<file path="src/rtl/index_decoder_bitmap.sv">
// Index-to-one-hot decoder with a registered occupancy bitmap updated by SET/CLR/TOGGLE beats.
// Optional thermometer output is enabled by defining INDEX_DECODER_THERMO_EN.
module index_decoder_bitmap #(
    parameter int N    = 64,
    parameter int IDXW = $clog2(N)
) (
    input  logic            clk,
    input  logic            rst,
    input  logic            in_valid,
    output logic            in_ready,
    input  logic            in_has,
    input  logic [IDXW-1:0] in_idx,
    input  logic [1:0]      in_op,
    input  logic            clear_all,
    output logic            out_valid,
    input  logic            out_ready,
    output logic [N-1:0]    out_onehot,
    output logic            out_err,
`ifdef INDEX_DECODER_THERMO_EN
    output logic [N-1:0]    out_thermo,
`endif
    output logic [N-1:0]    map,
    output logic [IDXW:0]   map_cnt,
    output logic            map_empty,
    output logic            map_full
);

    localparam logic [IDXW:0] N_EXT = (IDXW+1)'(N);
    localparam logic [1:0] OP_NOP = 2'b00;
    localparam logic [1:0] OP_SET = 2'b01;
    localparam logic [1:0] OP_CLR = 2'b10;

    // Handshake: a beat transfers on a side when valid && ready on the same rising edge;
    // valid never waits for ready, and a stalled output (out_valid && !out_ready) holds every field.
    logic            accept;
    logic            idx_ok;
    logic            bad_idx;
    logic [N-1:0]    dec_onehot;
    logic [N-1:0]    base_map;
    logic [IDXW:0]   base_cnt;
    logic            op_active;
    logic            old_bit;
    logic            new_bit;
    logic            cnt_inc;
    logic            cnt_dec;
    logic [N-1:0]    map_next;
    logic [IDXW:0]   cnt_next;

    assign in_ready   = !out_valid || out_ready;
    assign accept     = in_valid && in_ready;
    assign bad_idx    = in_has && ({1'b0, in_idx} >= N_EXT);
    assign idx_ok     = in_has && !bad_idx;
    assign dec_onehot = idx_ok ? (N'(1) << in_idx) : '0;

    // clear_all zeroes the base first so a coincident op lands on an empty map.
    assign base_map  = clear_all ? '0 : map;
    assign base_cnt  = clear_all ? '0 : map_cnt;
    assign op_active = accept && idx_ok && (in_op != OP_NOP);
    assign old_bit   = |(base_map & dec_onehot);

    always_comb begin
        new_bit = old_bit;
        case (in_op)
            OP_SET:  new_bit = 1'b1;
            OP_CLR:  new_bit = 1'b0;
            OP_NOP:  new_bit = old_bit;
            default: new_bit = ~old_bit;
        endcase
    end

    assign cnt_inc  = op_active && new_bit && !old_bit;
    assign cnt_dec  = op_active && !new_bit && old_bit;
    assign map_next = !op_active ? base_map :
                      (new_bit ? (base_map | dec_onehot) : (base_map & ~dec_onehot));
    assign cnt_next = base_cnt + {{IDXW{1'b0}}, cnt_inc} - {{IDXW{1'b0}}, cnt_dec};

    always_ff @(posedge clk or posedge rst) begin
        if (rst) begin
            out_valid  <= 1'b0;
            out_onehot <= '0;
            out_err    <= 1'b0;
        end else if (accept) begin
            out_valid  <= 1'b1;
            out_onehot <= dec_onehot;
            out_err    <= bad_idx;
        end else if (out_ready) begin
            out_valid  <= 1'b0;
            out_onehot <= '0;
            out_err    <= 1'b0;
        end
    end

`ifdef INDEX_DECODER_THERMO_EN
    // Mask of idx and every lower bit; zero when no valid index is present.
    always_ff @(posedge clk or posedge rst) begin
        if (rst) begin
            out_thermo <= '0;
        end else if (accept) begin
            out_thermo <= idx_ok ? (dec_onehot | (dec_onehot - N'(1))) : '0;
        end else if (out_ready) begin
            out_thermo <= '0;
        end
    end
`endif

    always_ff @(posedge clk or posedge rst) begin
        if (rst) begin
            map       <= '0;
            map_cnt   <= '0;
            map_empty <= 1'b1;
            map_full  <= 1'b0;
        end else begin
            map       <= map_next;
            map_cnt   <= cnt_next;
            map_empty <= (cnt_next == '0);
            map_full  <= (cnt_next == N_EXT);
        end
    end

endmodule

</file>
<file path="config.mk">
export PLATFORM = ihp-sg13g2
export DESIGN_NAME = index_decoder_bitmap
export DESIGN_NICKNAME = d
export VERILOG_FILES = /design/src/rtl/index_decoder_bitmap.sv
export SDC_FILE = /design/constraint.sdc
export NUM_CORES = 1
export LEC_CHECK = 0
export ABC_CLOCK_PERIOD_IN_PS = 2750
export BUFFER_PORTS_ARGS = -buffer_cell sg13g2_buf_2
export CORE_MARGIN = 22
export CORE_UTILIZATION = 40
export CTS_CLUSTER_SIZE = 8
export DETAILED_ROUTE_END_ITERATION = 12
export MAX_ROUTING_LAYER = Metal4
export SLEW_MARGIN = 10
export SYNTH_ARGS = -nofsm -noshare
export SYNTH_HDL_FRONTEND = slang
export SYNTH_SLANG_ARGS = --single-unit
</file>
<file path="constraint.sdc">
create_clock -name clk -period 2.75 [get_ports clk]
set_clock_uncertainty 0.2 [all_clocks]
set_input_delay 0.275 -clock clk [delete_from_list [all_inputs] [get_ports clk]]
set_output_delay 0.275 -clock clk [all_outputs]
set_load 0.05 [all_outputs]
</file>
==> impl_metrics.ini, run 1 <==
[outcome]
status = finished with violations
violations = fanout limit

[critical_path]
required_ns = 2.80
cp-start-kind = primary input
max_stage_delay_ns = 0.38
path_max_fanout = 8
path_class = in -> reg
critPathSlowestCell = dlygate4sd3_1
path_buf_inv = 7
crit_family = buffers and inverters
cp.arrival_ns = 2.66
worst_setup_path_end_kind = flop
worstPathCellList = dlygate4sd3_1, buf_2, buf_1, buf_1, nor2b_1, a22oi_1, a21o_1, a21oi_1, or4_1, or3_2, a21oi_1, buf_8, buf_8, buf_1, mux2_1
path_common_cell = buf_1

[timing]
period_share_pct = 94.7
fin_setup_tns_ns = 0
worst_pin_slew_ns = 0.524
fanout_violations = 1
timing.fmax_ghz = 0.384
finalCriticalPeriod_ns = 2.60
rsz0062_at_grt = false
hold_viol = 0
relSlewSlack_pct = 79.1
slew_viol_final = 0
final-setup-viol-count = 0
setup_slack_ns = 0.146

[drt]
drt-total-wl_um = 38200
drt.antenna.violating_nets = 0
post-route-drc-count = 0
wl_per_cell_um = 33.5
first_pass_iters = 4
routed-via-count = 7194
drt-initial-drc-count = 447
viasPerCell = 6.29

[layout]
stdcell_count = 1143
drive_above_1_share_pct = 20.8
design_area_um2 = 17400
synthToLayoutAreaGrowth_pct = 20.4
mostFrequentLayoutCells = 162 x buf_2, 138 x dfrbpq_1, 132 x nand2_1
final_net_count = 1149
final_common_cell = buf_2
diodes = 0

[worst_hold_path]
hp-class = in -> reg

[placed_design]
placedInstanceArea_um2 = 15800
portBuffers = 152
gp_congestion = 0.678
dp.cells = 1077
dp_hpwl_um = 30700
dp_slack_ns = 0.215

[logic_synthesis]
avgSynthCellArea_um2 = 16.4
synth-seq-cells = 138
synth_xor_area_share_pct = 0.301
yosys_warnings = 1
synth_compound_area_share_pct = 8.45
syn-num-nets = 896
synthesis.area_um2 = 14500
ys_dominant_reg_cell = dfrbpq_1
netlist-cell-type-count = 38
synthTopCellsByArea = dfrbpq_1 47%, mux2_1 8.8%, nand2_1 6.6%
synth_comb_area_leader = simple AND/OR/NAND/NOR gates
synthSimpleGateAreaFrac_pct = 27.7
yosysTopAreaCellShare_pct = 46.7
syn_inst = 882
synth_seq_area_share_pct = 46.7
synth_mux_area_share_pct = 8.78
synth_area_leader_cell = dfrbpq_1

[clock_network]
clkTransAtPathRegs_ns = 0.03
cts_max_level = 5
cts.sinks = 138
ctsHoldBuffers = 3
post-cts-setup-buffer-count = 0
numCtsBuffers = 49
cts_tree = built
cts_root_buffer = buf_8
cts_resized = 0
clk_latency_ns = 0.39
clk_path_buf_depth = 3

[run]
maxCapViolations = 0

[die]
die_h_um = 234
start_util_pct = 40.3
fp-row-count = 50
die_area_um2 = 54800
ioPinCount = 154
core_area_um2 = 35900
fp.dieW_um = 234
nWellTaps = 0

[power_and_ir_drop]
p_per_area_nw_per_um2 = 315
p_leak_nw = 1250
ir_drop_mv = 10.5

[grt]
track_usage_pct = 12.8
grt_pass1_wl_um = 56400
antenna_found_initial = 0
grt_max_degree = 17
overflow = 0
grt_pass1_vias = 7576
## layer usage
metal | track usage, % | wire (µm)
Metal2 | 20.9 | 18300
Metal3 | 16.1 | 18600
Metal4 | 0.305 | 1350
Metal5 | - | 0
## logic make-up (layout without fill, tap and decap cells)
logic type | after synthesis | after routing
multiplexers | 70 | 70
buffers and inverters | 102 | 363
AO/OA/AOI/OAI | 124 | 124
other | 1 | 1
AND/OR/NAND/NOR | 444 | 444
XOR/XNOR | 3 | 3
flip-flops | 138 | 138
## sequential cells by signal, indices dropped and copies added (netlist names)
| signal | count |
|---|---|
| map_cnt | 7 |
| map_empty | 1 |
| map | 64 |
| map_full | 1 |
| out_onehot | 64 |
| out_valid | 1 |
## area by class of cell
type | instances | area [µm²]
inverter | 21 | 116
tie | 1 | 7.26
clock inverter | 10 | 54.4
sequential | 138 | 6760
timing repair buffer | 283 | 2440
fill | 2132 | 18500
multi-input combinational | 641 | 6540
clock buffer | 49 | 1500
## cell usage after synthesis, types with 3 or more instances
| master | instances |
|---|---|
| o21ai_1 | 72 |
| buf_8 | 16 |
| buf_2 | 17 |
| or3_1 | 4 |
| nand2_2 | 3 |
| nor2b_1 | 67 |
| xnor2_1 | 3 |
| nor3_2 | 3 |
| nor2_1 | 52 |
| a221oi_1 | 4 |
| nand4_1 | 17 |
| or2_1 | 9 |
| nor4_2 | 4 |
| mux2_1 | 70 |
| nor4_1 | 11 |
| dfrbpq_1 | 138 |
| buf_4 | 13 |
| nor3_1 | 17 |
| a21o_1 | 6 |
| nand3_1 | 25 |
| or4_1 | 4 |
| nand3b_1 | 17 |
| nor2_2 | 8 |
| inv_1 | 21 |
| nand2b_1 | 42 |
| nand2_1 | 132 |
| and3_1 | 8 |
| and4_1 | 3 |
| a21oi_1 | 16 |
| buf_1 | 33 |
| and2_1 | 14 |
| a22oi_1 | 24 |
## report_power, final
group	internal [mW]	total, mW	switching (mW)
clock	1.74	2.49	0.751
sequential	2.73	2.73	0.00438
combinational	0.0779	0.262	0.184
total	4.54	5.48	0.939
## tightest hold or removal path: stages
cell and delay, ns:
buf_2 0.12, nand3b_1 0.14, o21ai_1 0.07
## worst paths after layout
check | startpoint | end | slack, ns | depth (start not counted)
setup / recovery | in_idx[2] | map[51] | 0.15 | 15
min in group asynchronous | rst | map[32] | 0.36 | 3
hold / removal | in_has | out_onehot[23] | 0.06 | 3
setup reg to reg | map[58] | map[51] | 0.65 | 11
hold reg to reg | out_onehot[45] | out_onehot[45] | 0.08 | 2
max in group asynchronous | rst | map[11] | 1.19 | 6
## stage by stage
step	hold WS [ns]	utilization, %	total power, mW
6_report	0.0617	48.5	5.48
5_1_grt	0.00712	48.5	5.63
4_1_cts	0.00336	48.3	5.49
3_5_place_dp	0.0765	43.8	3.01
3_3_place_gp	0.0720	43.8	3.01
2_1_floorplan	0.172	-	2.95
(Power assumes the default switching activity.)
==> inputs of run 2 (changes only) <==
Settings changed: BUFFER_PORTS_ARGS -buffer_cell sg13g2_buf_2 to -buffer_cell sg13g2_buf_4, PLACE_DENSITY from default to 0.65.
==> run 2 against run 1 <==
Compared with the run above: the run still ends with fanout limit unresolved; core utilization increased by 2.2 points; final cell count is 0.26% lower; maximum frequency is 1.2% lower; sequential power barely moved; total power up 0.14%; via count up 0.76%; clock power about the same; wire length rose by 0.30%; sequential cell count unchanged; die area unchanged; critical path type unchanged; largest cell class unchanged.
==> impl_metrics.ini, run 2 (synthesis gave the netlist of run 1 again) <==
[drt]
drt-total-wl_um = 38400
drt-initial-drc-count = 394
routed-via-count = 7249
post-route-drc-count = 0
wl_metal4_um = 1620
metal2_length_um = 18100
first_pass_iters = 5
wl_per_cell_um = 33.7
drt.antenna.violating_nets = 0
wl_metal3_um = 18600
viasPerCell = 6.36

[outcome]
violations = fanout limit
status = finished with violations

[critical_path]
timing.rr.start = map[12]
path_class = in -> reg
worstSetupStartpoint = in_has
path_common_cell = buf_1
cp-start-kind = primary input
cp.arrival_ns = 2.68
max_stage_delay_ns = 0.38
worst_setup_path_end_kind = flop
path_max_fanout = 8
crit_family = buffers and inverters
critPathSlowestCell = dlygate4sd3_1
worstPathCellList = dlygate4sd3_1, buf_4, buf_1, nand3_1, nor3_1, a22oi_1, nand4_1, or4_1, or3_2, buf_1, a21oi_1, buf_8, buf_8, buf_1, mux2_1
path_buf_inv = 7
required_ns = 2.79

[clock_network]
cts_max_level = 5
clk_path_buf_depth = 3
numCtsBuffers = 49
clk_latency_ns = 0.38
cts_resized = 0
cts_tree = built
clkTransAtPathRegs_ns = 0.02
cts.sinks = 138
cts_root_buffer = buf_8

[run]
maxCapViolations = 0

[die]
start_util_pct = 40.3
ioPinCount = 154
die_h_um = 234
fp-row-count = 50
nWellTaps = 0
die_area_um2 = 54800
fp.dieW_um = 234
core_area_um2 = 35900

[timing]
worst_pin_slew_ns = 0.483
hold_viol = 0
timing.fmax_ghz = 0.379
finalCriticalPeriod_ns = 2.64
relSlewSlack_pct = 80.7
fin_setup_tns_ns = 0
fanout_violations = 1
rsz0062_at_grt = false
slew_viol_final = 0
final-setup-viol-count = 0
period_share_pct = 95.8
fin_hold_ws_ns = 0.0571

[grt]
overflow = 0
grt_pass1_wl_um = 56200
grt_max_degree = 17
grt_pass1_vias = 7369
antenna_found_initial = 0
track_usage_pct = 12.7

[layout]
synthToLayoutAreaGrowth_pct = 26.0
drive_above_1_share_pct = 20.7
final_net_count = 1146
diodes = 0
mostFrequentLayoutCells = 153 x buf_4, 138 x dfrbpq_1, 132 x nand2_1
final_common_cell = buf_4
reg.largest.list = map: 64 flops, out_onehot: 64 flops, map_cnt: 7 flops

[power_and_ir_drop]
p_sw_mw = 0.939
ir_drop_mv = 12.0
combPwrFrac_pct = 4.9
seqPwrFrac_pct = 49.8
p_int_mw = 4.55
p_leak_nw = 1240
p_per_area_nw_per_um2 = 301
switching_share_pct = 17.1
power_frac_clock_pct = 45.3

[worst_hold_path]
hp-class = in -> reg
holdCritStartpoint = in_idx[5]

[placed_design]
dp_hpwl_um = 30400
portBuffers = 152
gp_congestion = 0.694
==> run 2: cell types whose count changed in the layout (fill, tap and decap cells not counted) <==
cell   change
buf_2    -155
buf_4    +153
buf_1      -1
==> run 2: metal layers <==
| metal | vias to the layer above | part of all wire (%) | track usage, % |
|---|---|---|---|
| Metal2 | 3398 | 47 | 21.0 |
| Metal3 | 243 | 49 | 15.9 |
| Metal1 | 3608 | - | - |
| Metal4 | 0 | 4.2 | 0.409 |
| Metal5 | - | 0 | - |
==> run 2: metrics by stage <==
step                      utilization, %  total power, mW  worst slack, ns  cell area (µm²)  std cells
after floorplan                        -             2.95            0.594            14500        882
after global placement              46.1             3.02            0.229            16500       1072
after detailed placement            46.1             3.02            0.149            16500       1072
after CTS                           50.7             5.49            0.182            18200       1137
after global routing                50.7             5.63           0.0139            18200       1140
final                               50.7             5.49            0.114            18200       1140
==> run 2: worst paths after layout <==
kind,endpoint,slack (ns),cells past startpoint
worst min-delay path,out_onehot[30],0.06,4
worst max register to register,map[53],0.53,12
max in group asynchronous,map_cnt[2],1.23,6
worst max-delay path,map[53],0.11,15
min in group asynchronous,map[32],0.36,3
worst min register to register,out_onehot[44],0.08,2
==> run 2: repair_timing <==
item	CTS	global route
hold buffers	6	1
setup buffers	0	2
setup endpoints to repair	0	3
hold endpoints to repair	9	1
==> run 2: power groups by stage <==
stage / combinational, mW / sequential, mW / clock (mW)
final: 0.272 / 2.73 / 2.49
after global routing: 0.292 / 2.73 / 2.61
after CTS: 0.267 / 2.73 / 2.49
after detailed placement: 0.260 / 2.76 / 0
after global placement: 0.259 / 2.76 / 0
after floorplan: 0.182 / 2.77 / 0
==> run 2: worst register-to-register path, stage delays in order, from the launching register on <==
cell	delay, ns
dfrbpq_1	0.22
nand2_1	0.07
o21ai_1	0.08
a21oi_1	0.10
nand4_1	0.13
or4_1	0.26
or3_2	0.26
buf_1	0.11
a21oi_1	0.13
buf_8	0.12
buf_8	0.08
buf_1	0.16
mux2_1	0.14
==> run 2: final cells by class <==
cell class                      instances  area (µm²)
Fill cell                            2029       17700
Inverter                               21         116
Clock buffer                           49        1500
Tie cell                                1        7.26
Sequential cell                       138        6760
Clock inverter                         10        54.4
Multi-Input combinational cell        641        6540
Timing Repair Buffer                  280        3250
==> inputs of run 3 (changes only) <==
Settings changed: ABC_AREA from default to 1, SETUP_SLACK_MARGIN from default to 0.1.
==> run 3 against run 2 <==
Compared with the run above: the flow still finishes with violations (fanout limit); sequential cell count unchanged; combinational power rose by 50%; core utilization is 1.1 points higher; die area grew 1.0%; final cell count rose by 19%; via count increased by 8.6%; total power grew 3.6%; synthesized cell count rose by 23%; maximum frequency grew 6.1%; area after synthesis grew 1.3%; setup slack gained 0.15 ns; register-to-register slack better by 0.16 ns.
==> impl_metrics.ini, run 3 <==
[outcome]
status = finished with violations
violations = fanout limit

[drt]
drt.antenna.violating_nets = 0
routed-via-count = 7876
drt-total-wl_um = 38600
wl_per_cell_um = 28.4
viasPerCell = 5.79
post-route-drc-count = 0
drt-initial-drc-count = 383
first_pass_iters = 4

[clock_network]
cts_max_level = 5
cts.sinks = 138
cts_tree = built
cts_root_buffer = buf_8
clkTransAtPathRegs_ns = 0.02
numCtsBuffers = 49
clk_path_buf_depth = 3
clk_latency_ns = 0.39

[logic_synthesis]
avgSynthCellArea_um2 = 13.6
synth_most_common_cell = nand2_1
ys_dominant_reg_cell = dfrbpq_1
yosys_warnings = 1
yosysTopAreaCellShare_pct = 46.1
synth-seq-cells = 138
synth_seq_area_share_pct = 46.1
synth_area_leader_cell = dfrbpq_1
netlist-cell-type-count = 30
syn_inst = 1081
yosys-top-cells-count = 283 x nand2_1, 157 x nor2_1, 138 x dfrbpq_1, 99 x inv_1, 94 x o21ai_1
synthTopCellsByArea = dfrbpq_1 46%, nand2_1 14%, nor2_1 7.8%
synthesis.area_um2 = 14700
syn-num-nets = 1095

[critical_path]
worstSetupStartpoint = clear_all
path_max_fanout = 8
path_common_cell = nand2_1
cp-start-kind = primary input
reg2reg_depth = 19
r2r-end = map_full
path_class = in -> reg
worst_setup_path_end_kind = flop
required_ns = 2.81
cp-endpoint = map_full
critPathSlowestCell = dlygate4sd3_1
cp.arrival_ns = 2.54
max_stage_delay_ns = 0.35
reg2reg_setup_slack_ns = 0.69
timing.rr.start = map[34]

[layout]
reg.largest.list = map: 64 flops, out_onehot: 64 flops, map_cnt: 7 flops
diodes = 0
final_net_count = 1367
regArea_um2 = 6760
mostFrequentLayoutCells = 283 x nand2_1, 156 x nor2_1, 152 x buf_4
multi_input_area_um2 = 6510
synthToLayoutAreaGrowth_pct = 27.6
fill_cells = 2177
drive_above_1_share_pct = 21.0
final_common_cell = nand2_1

[die]
fp.dieW_um = 235
core_area_um2 = 36100
start_util_pct = 40.6
ioPinCount = 154
die_h_um = 235
nWellTaps = 0
fp-row-count = 50
die_area_um2 = 55400

[timing]
rsz0062_at_grt = false
hold_viol = 0
period_share_pct = 90.3
timing.fmax_ghz = 0.403
final-setup-viol-count = 0
slew_viol_final = 0
fanout_violations = 1
fin_hold_ws_ns = 0.0249
relSlewSlack_pct = 84.7
worst_pin_slew_ns = 0.385
fin_setup_tns_ns = 0
finalCriticalPeriod_ns = 2.48

[grt]
overflow = 0
grt_pass1_wl_um = 57400
track_usage_pct = 12.8
grt_max_degree = 17
antenna_found_initial = 0
grt_pass1_vias = 8175

[power_and_ir_drop]
seqPwrFrac_pct = 49.0
switching_share_pct = 18.6
ir_drop_mv = 36.8
p_sw_mw = 1.06
p_int_mw = 4.63
p_leak_nw = 1190
p_per_area_nw_per_um2 = 304
combPwrFrac_pct = 7.2
power_frac_clock_pct = 43.9

[worst_hold_path]
hp-class = in -> reg

[placed_design]
portBuffers = 152
dp_hpwl_um = 31200
gp_congestion = 0.636

[run]
maxCapViolations = 0
## run 3: cell families (layout without fill, tap and decap cells)
| kind of cell | after synthesis | count (layout) | share of synthesized area, % |
|---|---|---|---|
| xor+xnor | 2 | 2 | 0.198 |
| buf+inv | 170 | 450 | 9.51 |
| other cells | 1 | 1 | 0.0495 |
| flops | 138 | 138 | 46.1 |
| simple gates | 631 | 631 | 35.4 |
| compound gates | 139 | 139 | 8.75 |
## run 3: stage by stage
stage          cells  utilization [%]  power, mW  area [µm²]  setup slack (ns)
2_1_floorplan   1081                -       3.09       14700             0.643
6_report        1361             51.8       5.69       18700             0.266
5_1_grt         1361             51.8       5.85       18700             0.125
4_1_cts         1361             51.8       5.71       18700             0.253
3_3_place_gp    1298             47.3       3.21       17100             0.147
3_5_place_dp    1298             47.3       3.22       17100             0.141
## run 3: critical path, delay by kind of cell
kind | cells | cell delay, ns
and+or+nand+nor | 20 | 1.46
buffers and inverters | 6 | 0.80
## run 3: metal layers
layer,wire length (µm),GRT usage (%),part of all wire [%]
Metal2,19200,21.5,50
Metal3,18400,15.8,48
Metal4,983,0.151,2.5
Metal5,0,-,0
## run 3: how the worst min path moves through the flow
| stage | start | slack [ns] | to | cells past startpoint |
|---|---|---|---|---|
| detailed placement | out_onehot[22] | 0.08 | out_onehot[22] | 2 |
| global placement | out_onehot[18] | 0.08 | out_onehot[18] | 2 |
| floorplan | out_onehot[40] | 0.22 | out_onehot[40] | 2 |
| CTS | in_idx[3] | 0.007 | out_onehot[54] | 4 |
| global route | in_idx[3] | 0.02 | out_onehot[54] | 4 |
| finish | in_idx[2] | 0.02 | out_onehot[60] | 5 |
## run 3: final cells by class
class | count | share of cell area, %
repair buffers | 283 | 17.3
multi-input cells | 772 | 34.8
clock inverters | 10 | 0.291
clock buffers | 49 | 8.04
inverters | 108 | 3.39
tie cells | 1 | 0.0388
flip-flops and latches | 138 | 36.1
## run 3: power groups by stage
stage | combinational, mW | clock (mW) | sequential (mW)
after floorplan | 0.220 | 0 | 2.86
after global placement | 0.403 | 0 | 2.81
after detailed placement | 0.406 | 0 | 2.81
after CTS | 0.411 | 2.51 | 2.79
after global routing | 0.443 | 2.62 | 2.79
final | 0.408 | 2.50 | 2.79
## run 3: what timing repair did
| item | 4_1_cts | 5_1_grt |
|---|---|---|
| resized for setup | 0 | 5 |
| setup buffers | 0 | 0 |
| hold buffers | 4 | 0 |
| hold endpoints to repair | 8 | 0 |
| endpoints found under the setup margin | 0 | 2 |
